[config.mk]
export PLATFORM = ihp-sg13g2
export DESIGN_NAME = mpmc11_wr_burst_flat
export DESIGN_NICKNAME = d
export VERILOG_FILES = /design/src/rtl/mpmc11_pkg.sv /design/src/rtl/mpmc11_wr_burst_if.sv /design/src/rtl/mpmc11_wr_burst.sv /design/src/flat_wrapper.sv
export SDC_FILE = /design/constraint.sdc
export NUM_CORES = 1
export LEC_CHECK = 0
export BUFFER_PORTS_ARGS = -buffer_cell sg13g2_buf_1
export CAP_MARGIN = 5
export CORE_UTILIZATION = 45
export DETAILED_ROUTE_END_ITERATION = 12
export GPL_TIMING_DRIVEN = 0
export PLACE_DENSITY = 0.72
export SETUP_SLACK_MARGIN = 0.15
export SYNTH_ARGS = -nofsm -noshare
export SYNTH_HDL_FRONTEND = slang
export SYNTH_SLANG_ARGS = --single-unit
[constraint.sdc]
create_clock -name clk -period 1.45 [get_ports clk]
set_input_delay 0.145 -clock clk [delete_from_list [all_inputs] [get_ports clk]]
set_output_delay 0.145 -clock clk [all_outputs]
set_load 0.01 [all_outputs]
[src/rtl/mpmc11_pkg.sv]
// mpmc11_pkg -- shared types and constants for the MPMC11 write path.
//   wr_burst_state_t      : state encoding of the write-data burst FSM
//   MPMC11_WR_TO_DEFAULT  : default write-data timeout in controller clocks
package mpmc11_pkg;

  typedef enum logic [1:0] {
    WB_IDLE,
    WB_BEAT0,
    WB_BEAT1,
    WB_DONE
  } wr_burst_state_t;

  localparam int unsigned MPMC11_WR_TO_DEFAULT = 255;

endpackage

[src/rtl/mpmc11_wr_burst_if.sv]
// mpmc11_wr_burst_if -- MIG app_wdf_* write-data FIFO bus.
//   app_wdf_rdy   : FIFO ready (slave -> master)
//   app_wdf_data  : write data, WID bits
//   app_wdf_mask  : byte mask, WID/8 bits, 1 = byte not written
//   app_wdf_wren  : write enable
//   app_wdf_end   : end-of-burst marker
// master modport : write-burst issue stage; slave modport : MIG / model.
interface mpmc11_wr_burst_if #(
  parameter int unsigned WID = 256
);

  logic                 app_wdf_rdy;
  logic [WID-1:0]       app_wdf_data;
  logic [(WID/8)-1:0]   app_wdf_mask;
  logic                 app_wdf_wren;
  logic                 app_wdf_end;

  modport master (
    input  app_wdf_rdy,
    output app_wdf_data,
    output app_wdf_mask,
    output app_wdf_wren,
    output app_wdf_end
  );

  modport slave (
    output app_wdf_rdy,
    input  app_wdf_data,
    input  app_wdf_mask,
    input  app_wdf_wren,
    input  app_wdf_end
  );

endinterface

[src/rtl/mpmc11_wr_burst.sv]
// mpmc11_wr_burst -- write-data issue stage after the PRESET2 write-data latch.
// Sends the latched data words as a 1- or 2-beat burst on the MIG app_wdf_*
// interface, honouring app_wdf_rdy, and pulses done once the burst completes.
//
// Ports:
//   clk, rst_n        : ui_clk, asynchronous active-low reset
//   start             : 1-cycle pulse, sampled only when idle
//   single            : 1 = send dat1 only, 0 = dat1 then dat2
//   dat1/dat2         : beat 0 / beat 1 data (WID bits)
//   mask1/mask2       : beat 0 / beat 1 byte masks (WID/8 bits, 1 = not written)
//   wdf               : app_wdf_* bus (master modport)
//   busy              : burst in progress
//   done              : 1-cycle completion pulse
//   err               : sticky write-data timeout flag, cleared by next start
//
// Optional feature: define MPMC11_WR_TIMEOUT_EN to abort a burst stalled for
// TO_CYCLES clocks with rdy low; otherwise err is tied 0 and the FSM waits
// on rdy indefinitely.
module mpmc11_wr_burst
  import mpmc11_pkg::*;
#(
  parameter int unsigned WID       = 256,
  parameter int unsigned TO_CYCLES = MPMC11_WR_TO_DEFAULT
) (
  input  logic                 clk,
  input  logic                 rst_n,
  input  logic                 start,
  input  logic                 single,
  input  logic [WID-1:0]       dat1,
  input  logic [WID-1:0]       dat2,
  input  logic [(WID/8)-1:0]   mask1,
  input  logic [(WID/8)-1:0]   mask2,
  mpmc11_wr_burst_if.master    wdf,
  output logic                 busy,
  output logic                 done,
  output logic                 err
);

  wr_burst_state_t      state_q;
  logic [WID-1:0]       data_q;
  logic [(WID/8)-1:0]   mask_q;
  logic                 wren_q;
  logic                 end_q;
  logic                 busy_q;
  logic                 done_q;
  logic                 err_q;
  logic [WID-1:0]       dat2_q;
  logic [(WID/8)-1:0]   mask2_q;
  logic                 single_q;

  logic                 accept;
  logic                 in_beat;
  logic                 to_hit;

  always_comb begin
    accept  = wren_q & wdf.app_wdf_rdy;
    in_beat = (state_q == WB_BEAT0) || (state_q == WB_BEAT1);
  end

`ifdef MPMC11_WR_TIMEOUT_EN
  // Counter only needs to reach TO_CYCLES-1: the stalled edge seen at that
  // count is the TO_CYCLES-th one and triggers the abort.
  localparam int unsigned TOW = (TO_CYCLES < 2) ? 1 : $clog2(TO_CYCLES);

  logic [TOW-1:0] cnt_q;

  always_comb begin
    to_hit = in_beat && !wdf.app_wdf_rdy && (cnt_q == TOW'(TO_CYCLES - 1));
  end

  always_ff @(posedge clk or negedge rst_n) begin
    if (!rst_n) begin
      cnt_q <= '0;
      err_q <= 1'b0;
    end else begin
      if (state_q == WB_IDLE && start) begin
        cnt_q <= '0;
        err_q <= 1'b0;
      end else if (in_beat) begin
        if (accept || to_hit) begin
          cnt_q <= '0;
        end else begin
          cnt_q <= cnt_q + TOW'(1);
        end
        if (to_hit) begin
          err_q <= 1'b1;
        end
      end
    end
  end
`else
  logic unused_to_cycles;

  always_comb begin
    to_hit           = 1'b0;
    err_q            = 1'b0;
    unused_to_cycles = (TO_CYCLES != 0);
  end
`endif

  always_ff @(posedge clk or negedge rst_n) begin
    if (!rst_n) begin
      state_q  <= WB_IDLE;
      data_q   <= '0;
      mask_q   <= '0;
      wren_q   <= 1'b0;
      end_q    <= 1'b0;
      busy_q   <= 1'b0;
      done_q   <= 1'b0;
      dat2_q   <= '0;
      mask2_q  <= '0;
      single_q <= 1'b0;
    end else begin
      done_q <= 1'b0;
      case (state_q)
        WB_IDLE: begin
          if (start) begin
            dat2_q   <= dat2;
            mask2_q  <= mask2;
            single_q <= single;
            data_q   <= dat1;
            mask_q   <= mask1;
            wren_q   <= 1'b1;
            end_q    <= 1'b1;
            busy_q   <= 1'b1;
            state_q  <= WB_BEAT0;
          end
        end
        WB_BEAT0: begin
          if (accept) begin
            if (single_q) begin
              wren_q  <= 1'b0;
              end_q   <= 1'b0;
              state_q <= WB_DONE;
            end else begin
              // wren/end stay high: beat 1 follows back-to-back
              data_q  <= dat2_q;
              mask_q  <= mask2_q;
              state_q <= WB_BEAT1;
            end
          end else if (to_hit) begin
            wren_q  <= 1'b0;
            end_q   <= 1'b0;
            state_q <= WB_DONE;
          end
        end
        WB_BEAT1: begin
          if (accept || to_hit) begin
            wren_q  <= 1'b0;
            end_q   <= 1'b0;
            state_q <= WB_DONE;
          end
        end
        WB_DONE: begin
          busy_q  <= 1'b0;
          done_q  <= 1'b1;
          state_q <= WB_IDLE;
        end
        default: state_q <= WB_IDLE;
      endcase
    end
  end

  always_comb begin
    wdf.app_wdf_data = data_q;
    wdf.app_wdf_mask = mask_q;
    wdf.app_wdf_wren = wren_q;
    wdf.app_wdf_end  = end_q;
    busy             = busy_q;
    done             = done_q;
    err              = err_q;
  end

endmodule

[src/flat_wrapper.sv]
// flat-port wrapper written by rule: the top's interface ports become plain ports
module mpmc11_wr_burst_flat import mpmc11_pkg::*;
#(
  parameter int unsigned WID       = 256,
  parameter int unsigned TO_CYCLES = MPMC11_WR_TO_DEFAULT
)
  (clk, rst_n, start, single, dat1, dat2, mask1, mask2, busy, done, err, wdf_app_wdf_rdy, wdf_app_wdf_data, wdf_app_wdf_mask, wdf_app_wdf_wren, wdf_app_wdf_end);
  mpmc11_wr_burst_if #(.WID(WID)) wdf_i ();
  input  logic clk;
  input  logic rst_n;
  input  logic start;
  input  logic single;
  input  logic [WID-1:0] dat1;
  input  logic [WID-1:0] dat2;
  input  logic [(WID/8)-1:0] mask1;
  input  logic [(WID/8)-1:0] mask2;
  output logic busy;
  output logic done;
  output logic err;
  input wire logic [$bits(wdf_i.app_wdf_rdy)-1:0] wdf_app_wdf_rdy;
  output wire logic [$bits(wdf_i.app_wdf_data)-1:0] wdf_app_wdf_data;
  output wire logic [$bits(wdf_i.app_wdf_mask)-1:0] wdf_app_wdf_mask;
  output wire logic [$bits(wdf_i.app_wdf_wren)-1:0] wdf_app_wdf_wren;
  output wire logic [$bits(wdf_i.app_wdf_end)-1:0] wdf_app_wdf_end;
  assign wdf_i.app_wdf_rdy = wdf_app_wdf_rdy;
  assign wdf_app_wdf_data = wdf_i.app_wdf_data;
  assign wdf_app_wdf_mask = wdf_i.app_wdf_mask;
  assign wdf_app_wdf_wren = wdf_i.app_wdf_wren;
  assign wdf_app_wdf_end = wdf_i.app_wdf_end;
  mpmc11_wr_burst #(.WID(WID), .TO_CYCLES(TO_CYCLES)) u_core (.clk(clk), .rst_n(rst_n), .start(start), .single(single), .dat1(dat1), .dat2(dat2), .mask1(mask1), .mask2(mask2), .wdf(wdf_i), .busy(busy), .done(done), .err(err));
endmodule
==> results of run 1 <==
==> cell families after synthesis <==
group                  count (synthesis)  synth area share
multiplexers                         289             0.107
flip-flops                           582             0.584
buffers and inverters                555             0.102
AND/OR/NAND/NOR                      299            0.0664
AO/OA/AOI/OAI                        582             0.141
other                                  1          0.000149
==> worst max-delay path: stages, from the launching register on <==
cell and delay [ns]:
dfrbpq_2 0.18, buf_8 0.07, buf_16 0.07, nand2b_2 0.05, or3_1 0.18, buf_8 0.09
buf_16 0.08, buf_16 0.08, buf_16 0.09, buf_16 0.08, buf_16 0.07, buf_8 0.07
a221oi_1 0.21
==> metal layers <==
layer | track usage | share of wire
Metal5 | 0.00501 | 0.013
Metal3 | 0.270 | 0.41
Metal2 | 0.441 | 0.45
Metal4 | 0.0274 | 0.13
==> sequential cells by signal, summed over array words and instances, names as in the netlist <==
| signal | cells |
|---|---|
| u_core.busy | 1 |
| u_core.mask2_q | 32 |
| u_core.state_q | 2 |
| u_core.single_q | 1 |
| u_core.wdf.app_wdf_mask | 32 |
| u_core.dat2_q | 256 |
| u_core.done | 1 |
| u_core.wdf.app_wdf_data | 256 |
| u_core.wdf.app_wdf_wren | 1 |
==> power breakdown <==
part / internal [uW] / total, uW / switching, uW
Combinational: 11300 / 23000 / 11800
Sequential: 32400 / 36100 / 3670
Clock: 9720 / 15000 / 5290
Total: 53400 / 74100 / 20700
==> timing repair <==
action / in CTS / in global routing
gates resized for setup: 405 / 203
setup buffers: 28 / 49
hold buffers: 568 / 2
pin swaps: 121 / 149
endpoints found under the hold margin: 568 / 2
setup endpoints to repair: 549 / 466
==> per-stage QoR <==
stage,hold WS [ns],worst slack (ns),TNS (ns)
final,0.0365,-0.0411,-0.157
after global routing,-0.0205,-0.137,-3.08
after CTS,0.00198,0.0643,0
after detailed placement,0.302,-0.898,-234.84
after global placement,0.300,-12.95,-7227.08
after floorplan,0.242,0.412,0
==> synthesized netlist by cell type <==
cell type and instances:
a21o_1 1, or3_1 1, inv_1 292, buf_2 105, buf_4 13, buf_16 2, a221oi_1 290, nor4_1 288
mux2_1 289, nand2_2 1, buf_8 68, nand4_1 1, nor3_1 1, o21ai_1 3, a21oi_1 288, tielo 1
nand2_1 2, nor2_1 2, or2_1 1, buf_1 75, nand2b_2 1, dfrbpq_1 582, nor2_2 1
==> layout make-up <==
class | instances | area [sq um] | area share
Timing Repair Buffer | 1879 | 22200 | 0.287
Sequential cell | 582 | 28500 | 0.369
Multi-Input combinational cell | 1170 | 16200 | 0.209
Buffer | 263 | 4390 | 0.0568
Clock inverter | 1 | 7.26 | 0.0000939
Tie cell | 1 | 7.26 | 0.0000939
Clock buffer | 97 | 4400 | 0.0569
Inverter | 292 | 1590 | 0.0206
==> worst min-delay path by stage <==
stage,slack [ns],start,endpoint
floorplan,0.24,rst_n,u_core.busy
global route,-0.02,dat1[137],u_core.wdf.app_wdf_data[137]
detailed placement,0.30,u_core.busy,u_core.busy
global placement,0.30,u_core.busy,u_core.busy
CTS,0.002,dat1[136],u_core.wdf.app_wdf_data[136]
finish,0.04,dat1[137],u_core.wdf.app_wdf_data[137]
==> results.ini, run 1 <==
[outcome]
status = finished with violations
violations = max-fanout violations, negative setup slack

[timing]
final_max_slew_viol_count = 0
period_share = 1.03
fmax_mhz = 671
finalClockSkew_ns = 0.0215
relSlewSlack = 0.853
fin_crit_ns = 1.49
setup_viol = 12
hold_viol_final = 0
rsz0062_at_grt = true
worst_pin_slew_ns = 0.368
fanout_violations = 1
worst_slack_ns = -0.0411

[placement]
io_buffer_count = 871
dp.cells = 3540
place_area_sq_um = 57800
gp_congestion = 0.710
dp_hpwl_mm = 129

[critical_path]
worstSetupStartpoint = u_core.state_q[0]
arrival_ns = 1.65
worstPathMaxFanout = 6
worstReg2RegStart = u_core.state_q[0]
r2r_slack_ns = -0.04
start_kind = flip-flop
worstPathRequired_ns = 1.61
path_class = flip-flop to flip-flop
end_kind = flip-flop
crit_end = u_core.wdf.app_wdf_data[209]
r2r_cells = 12
r2r-end = u_core.wdf.app_wdf_data[209]

[cells_and_area]
final_cells = 4285
mostFrequentLayoutCells = 1161 x buf_1, 579 x dfrbpq_1, 570 x dlygate4sd3_1
insertedDiodeCount = 0
drive_gt1_frac = 0.138
utilization = 0.723
final_common_cell = buf_1
nets = 4860
fillCellCount = 3804
synthToLayoutAreaGrowth_pct = 58.2
stdcell_area_sq_um = 77300

[synth]
yosysSeqAreaShare = 0.584
ys_ff_latch = 582
yosysTopAreaCell = dfrbpq_1
syn-cell-area_sq_um = 48800
syn-num-nets = 2889
syn-instance-count = 2308
synth.distinct_cells = 23
postSynthAreaPerCell_sq_um = 21.2
yosys_warnings = 1
ys_top_cells_by_area = dfrbpq_1 58%, mux2_1 11%, a221oi_1 8.6%
synth_top_area_share = 0.584

[pwr]
power.density_nw_per_um2 = 959
leakagePower_uw = 2.78
p_total_uw = 74100
irDropWorstVdd_mv = 15.3

[floorplanning]
io_pins = 874
num_rows = 86
core_sq_um = 107000
initial_core_util = 0.457
dieHeight_microns = 364
die_x_microns = 364
die_area_sq_um = 133000
tap_cells = 0

[routing]
finalWirelength_mm = 204
vias_per_cell = 7.44
drt-pass1-iter-count = 5
drt_iter0_markers = 3552
dr_wl_metal3_mm = 82.5
metal2Wirelength_mm = 91.2
num_vias = 31900
postRouteAntennaNets = 0
drcViolationCount = 0
metal4_length_mm = 27.2
post_drt_wl_per_cell_microns = 47.5

[clock_network]
root_buffer = buf_16
numCtsBuffers = 90
cts_tree = built
insertion_delay_ns = 0.35
cts.htree.levels = 4
clock_path_buffers = 3
cts_sinks = 582
clkTransAtPathRegs_ns = 0.03

[grt]
grt_remaining_overflow = 0
grt_pass1_wl_mm = 268
antenna_found_initial = 2
grt_usage = 0.181
grt_pass1_vias = 29800
grt_max_degree = 17

[min_path]
hp-class = input pin to flip-flop
whs_path_depth = 3

[flow_run]
maxCapViolCount = 0

(Power assumes the default switching activity.)
==> inputs of run 2 (changes only) <==
--- a/config.mk
+++ b/config.mk
@@ -7,10 +7,9 @@
 export LEC_CHECK = 0
 export BUFFER_PORTS_ARGS = -buffer_cell sg13g2_buf_1
 export CAP_MARGIN = 5
-export CORE_UTILIZATION = 45
+export CORE_UTILIZATION = 30
 export DETAILED_ROUTE_END_ITERATION = 12
 export GPL_TIMING_DRIVEN = 0
-export PLACE_DENSITY = 0.72
 export SETUP_SLACK_MARGIN = 0.15
 export SYNTH_ARGS = -nofsm -noshare
 export SYNTH_HDL_FRONTEND = slang
==> run 2 against run 1 <==
Net effect: the run still ends with max-fanout violations, negative setup slack unresolved; core utilization is 24 points lower; die area up 45%; cell count up 0.16%; flip-flop and latch count unchanged; critical path depth down 3; design area is 1.7% higher; maximum frequency decreased by 1.0%; clock power is essentially flat; clock skew fell by 0.0064 ns; first-iteration DRC count decreased by 8.3%; clock-buffer cell count stayed put; sequential share of layout area down 0.63 points; largest cell class unchanged; highest routed layer unchanged.
==> results.ini, run 2 (synthesis results as in run 1) <==
[outcome]
status = finished with violations
violations = max-fanout violations, negative setup slack

[placement]
io_buffer_count = 871
dp_worst_setup_slack_ns = -0.993
gp_congestion = 0.640
dp_hpwl_mm = 134

[routing]
drt_iter0_markers = 3258
post_drt_wl_per_cell_microns = 44.3
metal2Wirelength_mm = 93.5
finalWirelength_mm = 190
metal4_length_mm = 18.1
dr_wl_metal3_mm = 78.2
drt-pass1-iter-count = 5
vias_per_cell = 6.87
drcViolationCount = 0
num_vias = 29500
postRouteAntennaNets = 0

[timing]
final_max_slew_viol_count = 0
period_share = 1.04
setup_viol = 6
fmax_mhz = 664
finalClockSkew_ns = 0.0150
fanout_violations = 1
hold_viol_final = 0
worst_pin_slew_ns = 0.278
worst_slack_ns = -0.0563
fin_crit_ns = 1.51
rsz0062_at_grt = true
relSlewSlack = 0.889

[cells_and_area]
synthToLayoutAreaGrowth_pct = 61.0
mostFrequentLayoutCells = 1131 x buf_1, 581 x dfrbpq_1, 579 x dlygate4sd3_1
final_common_cell = buf_1
nets = 4865
drive_gt1_frac = 0.161

[critical_path]
start_kind = input pin
r2r_cells = 12
path_class = input pin to flip-flop
end_kind = flip-flop
arrival_ns = 1.68
worstPathMaxFanout = 8
worstPathRequired_ns = 1.62

[clock_network]
root_buffer = buf_16
clock_path_buffers = 3
cts_tree = built
numCtsBuffers = 90
clkTransAtPathRegs_ns = 0.02
cts_sinks = 582
insertion_delay_ns = 0.35
cts.htree.levels = 4

[floorplanning]
io_pins = 874
die_x_microns = 438
initial_core_util = 0.302
tap_cells = 0
die_area_sq_um = 192000
core_sq_um = 162000
dieHeight_microns = 438
num_rows = 106

[grt]
grt_pass1_vias = 29000
antenna_found_initial = 4
grt_remaining_overflow = 0
grt_pass1_wl_mm = 259
grt_max_degree = 17
grt_usage = 0.121

[pwr]
leakagePower_uw = 6.06
irDropWorstVdd_mv = 13.6
power.density_nw_per_um2 = 947
p_total_uw = 74400

[min_path]
whs_path_depth = 4
hp-class = input pin to flip-flop

[flow_run]
maxCapViolCount = 0

## run 2: per-layer routing
layer   vias up  part of all wire  GRT usage
Metal1    13100                 -          -
Metal2    14400              0.49      0.299
Metal3     1961              0.41      0.179
Metal4       63             0.095     0.0175
Metal5        -            0.0027   0.000693
## run 2: report_power, final
part           switching [uW]  internal (uW)  total (uW)
Combinational           11500          12300       23800
Clock                    5210           9720       14900
Sequential               3250          32400       35700
## run 2: through the flow
stage / TNS, ns / instances / cell area [sq um] / hold WS (ns) / utilization
2_1_floorplan: 0 / 2308 / 48800 / 0.242 / -
3_3_place_gp: -7405.43 / 3179 / 55200 / 0.302 / 0.341
3_5_place_dp: -324.43 / 3530 / 57700 / 0.307 / 0.357
4_1_cts: 0 / 4245 / 75600 / 0.000189 / 0.468
5_1_grt: -2.32 / 4291 / 78600 / 0.0322 / 0.487
6_report: -0.103 / 4292 / 78600 / 0.0998 / 0.487
## run 2: critical path, cell delays in order
cell      delay [ns]
buf_1           0.08
buf_8           0.09
buf_4           0.16
buf_4           0.16
buf_2           0.21
buf_1           0.19
buf_1           0.23
a21oi_1         0.19
a221oi_1        0.22
## run 2: final cells by class
type                            instances  area (sq um)
Clock inverter                          1          7.26
Inverter                              292          1590
Buffer                                263          4680
Sequential cell                       582         28500
Timing Repair Buffer                 1884         22500
Tie cell                                1          7.26
Multi-Input combinational cell       1170         16900
Clock buffer                           97          4400
Fill cell                            8396         82900
Antenna cell                            2          10.9
## run 2: worst paths after layout
path	startpoint	end	slack [ns]
min in group asynchronous	rst_n	u_core.state_q[1]	0.19
max in group asynchronous	rst_n	u_core.wdf.app_wdf_data[156]	0.26
worst min-delay path	wdf_app_wdf_rdy	u_core.wdf.app_wdf_wren	0.1
worst max register to register	u_core.state_q[0]	u_core.wdf.app_wdf_data[215]	-0.02
worst min register to register	u_core.mask2_q[21]	u_core.mask2_q[21]	0.32
worst max-delay path	start	u_core.wdf.app_wdf_data[185]	-0.06
## run 2: what timing repair did
| item | 4_1_cts | 5_1_grt |
|---|---|---|
| cloned | 0 | 0 |
| endpoints found under the hold margin | 575 | 4 |
| pin swaps | 149 | 138 |
| hold buffers | 575 | 4 |
| setup buffers | 42 | 41 |
| gates resized for setup | 477 | 274 |
| endpoints found under the setup margin | 651 | 581 |
==> inputs of run 3 (changes only) <==
--- a/config.mk
+++ b/config.mk
@@ -7,9 +7,13 @@
 export LEC_CHECK = 0
 export BUFFER_PORTS_ARGS = -buffer_cell sg13g2_buf_1
 export CAP_MARGIN = 5
+export CELL_PAD_IN_SITES_DETAIL_PLACEMENT = 1
+export CELL_PAD_IN_SITES_GLOBAL_PLACEMENT = 1
 export CORE_UTILIZATION = 30
+export CTS_CLUSTER_DIAMETER = 100
 export DETAILED_ROUTE_END_ITERATION = 12
 export GPL_TIMING_DRIVEN = 0
+export PLACE_DENSITY_LB_ADDON = 0.1
 export SETUP_SLACK_MARGIN = 0.15
 export SYNTH_ARGS = -nofsm -noshare
 export SYNTH_HDL_FRONTEND = slang
==> run 3 against run 2 <==
Net effect: the flow finishes with violations (max-fanout violations); power down 0.81%; combinational power down 2%; sequential power about the same; maximum frequency grew 4.6%; wire length shrank 2.0%; via count is 7.5% lower; critical path depth up 3; flip-flop and latch count unchanged; first-iteration DRC count fell by 46%; core utilization grew 0.67 points; critical endpoint is now u_core.wdf.app_wdf_data[208]; largest cell class unchanged.
==> results.ini, run 3 (synthesis results as in run 1) <==
[grt]
grt_remaining_overflow = 0
grt_max_degree = 17
grt_pass1_vias = 29100
antenna_found_initial = 2
grt_pass1_wl_mm = 256
grt_usage = 0.120

[critical_path]
r2r_slack_ns = 0.03
timing.critical_path.buf_inv = 9
worstPathMaxFanout = 8
crit_family = buffers and inverters
arrival_ns = 1.62
slowest_delay_ns = 0.38
cp_cell_sequence = dlygate4sd3_1 > buf_2 > nand2_2 > or3_1 > buf_8 > buf_16 > buf_16 > buf_16 > buf_1 > buf_8 > buf_8 > a221oi_1
end_kind = flip-flop
cpMaxStageDelayCell = dlygate4sd3_1
path_class = input pin to flip-flop
start_kind = input pin
worstPathRequired_ns = 1.63

[routing]
drt-pass1-iter-count = 5
postRouteAntennaNets = 0
drcViolationCount = 0
vias_per_cell = 6.34
finalWirelength_mm = 186
post_drt_wl_per_cell_microns = 43.3
drt_iter0_markers = 1773
num_vias = 27300

[placement]
io_buffer_count = 871
dp_hpwl_mm = 144
gp_congestion = 0.605

[timing]
hold_slack_ns = 0.235
fmax_mhz = 695
hold_viol_final = 0
worst_pin_slew_ns = 0.284
fin_crit_ns = 1.44
relSlewSlack = 0.887
fanout_violations = 2
period_share = 0.993
rsz0062_at_grt = true
finalClockSkew_ns = 0.00847
final_max_slew_viol_count = 0
setup_viol = 0

[pwr]
power.density_nw_per_um2 = 926
swShare = 0.263
irDropWorstVdd_mv = 13.2
leakagePower_uw = 5.57
p_int_uw = 54400
pwr-share-seq = 0.481
pwr-share-comb = 0.317
power_frac_clock = 0.202
p_sw_uw = 19400

[cells_and_area]
drive_gt1_frac = 0.154
synthToLayoutAreaGrowth_pct = 63.2
final_common_cell = buf_1
utilization = 0.493
mostFrequentLayoutCells = 1155 x buf_1, 580 x dfrbpq_1, 579 x dlygate4sd3_1
nets = 4876

[floorplanning]
core_sq_um = 162000
die_area_sq_um = 192000
io_pins = 874
die_x_microns = 438
tap_cells = 0
dieHeight_microns = 438
num_rows = 106
initial_core_util = 0.302

[clock_network]
cts_tree = built
insertion_delay_ns = 0.34
cts_sinks = 582
clkTransAtPathRegs_ns = 0.02
clock_path_buffers = 3
cts.htree.levels = 4
numCtsBuffers = 90
root_buffer = buf_16

[flow_run]
maxCapViolCount = 0

[outcome]
status = finished with violations
violations = max-fanout violations

[min_path]
hp-class = input pin to flip-flop

run 3: what timing repair did:
item,4_1_cts,5_1_grt
setup endpoints to repair,685,505
resized for setup,426,337
hold buffers,579,0
pin swaps,141,123
hold endpoints to repair,579,0
setup buffers,19,67
run 3: worst paths after layout:
kind | to | from | depth (start not counted)
worst min-delay path | u_core.wdf.app_wdf_mask[22] | start | 5
max in group asynchronous | u_core.dat2_q[62] | rst_n | 7
worst max register to register | u_core.wdf.app_wdf_data[208] | u_core.state_q[0] | 12
worst min register to register | u_core.busy | u_core.busy | 1
min in group asynchronous | u_core.wdf.app_wdf_data[27] | rst_n | 4
worst max-delay path | u_core.wdf.app_wdf_data[208] | wdf_app_wdf_rdy | 12
run 3: metrics by stage:
step	cell area (sq um)	worst slack [ns]	power, uW	setup TNS [ns]	std cells
finish	79700	0.0105	73800	0	4304
global route	79700	-0.0438	76700	-0.483	4302
CTS	74900	0.0592	70900	0	4235
detailed placement	57800	-1.01	52700	-337.25	3538
global placement	55200	-13.52	52400	-7627.12	3179
floorplan	48800	0.412	44100	0	2308
run 3: final cells by class:
cell class | instances | area [sq um]
flip-flops and latches | 582 | 28500
plain buffers | 263 | 4980
clock inverters | 2 | 10.9
repair buffers | 1895 | 23400
clock buffers | 97 | 4400
diodes | 2 | 10.9
fillers | 10000 | 81800
multi-input cells | 1170 | 16800
tie cells | 1 | 7.26
inverters | 292 | 1590
run 3: worst register-to-register path, stage delays in order (launching register included):
cell      delay, ns
dfrbpq_2       0.19
buf_8          0.08
buf_16         0.07
nand2b_2       0.04
or3_1          0.17
buf_8          0.09
buf_16         0.08
buf_16         0.07
buf_16         0.09
buf_1          0.09
buf_8          0.08
buf_8          0.08
a221oi_1       0.15
run 3: metal layers:
metal	routed length, microns	GRT usage
Metal5	72	0
Metal4	4940	0.00491
Metal3	81300	0.189
Metal2	100000	0.294
run 3: power groups by stage:
| stage | combinational, uW | clock [uW] | sequential (uW) |
|---|---|---|---|
| floorplan | 8970 | 0 | 35200 |
| global placement | 15900 | 0 | 36600 |
| detailed placement | 17400 | 0 | 35400 |
| CTS | 20500 | 15000 | 35400 |
| global route | 25100 | 15600 | 36000 |
| finish | 23400 | 14900 | 35500 |
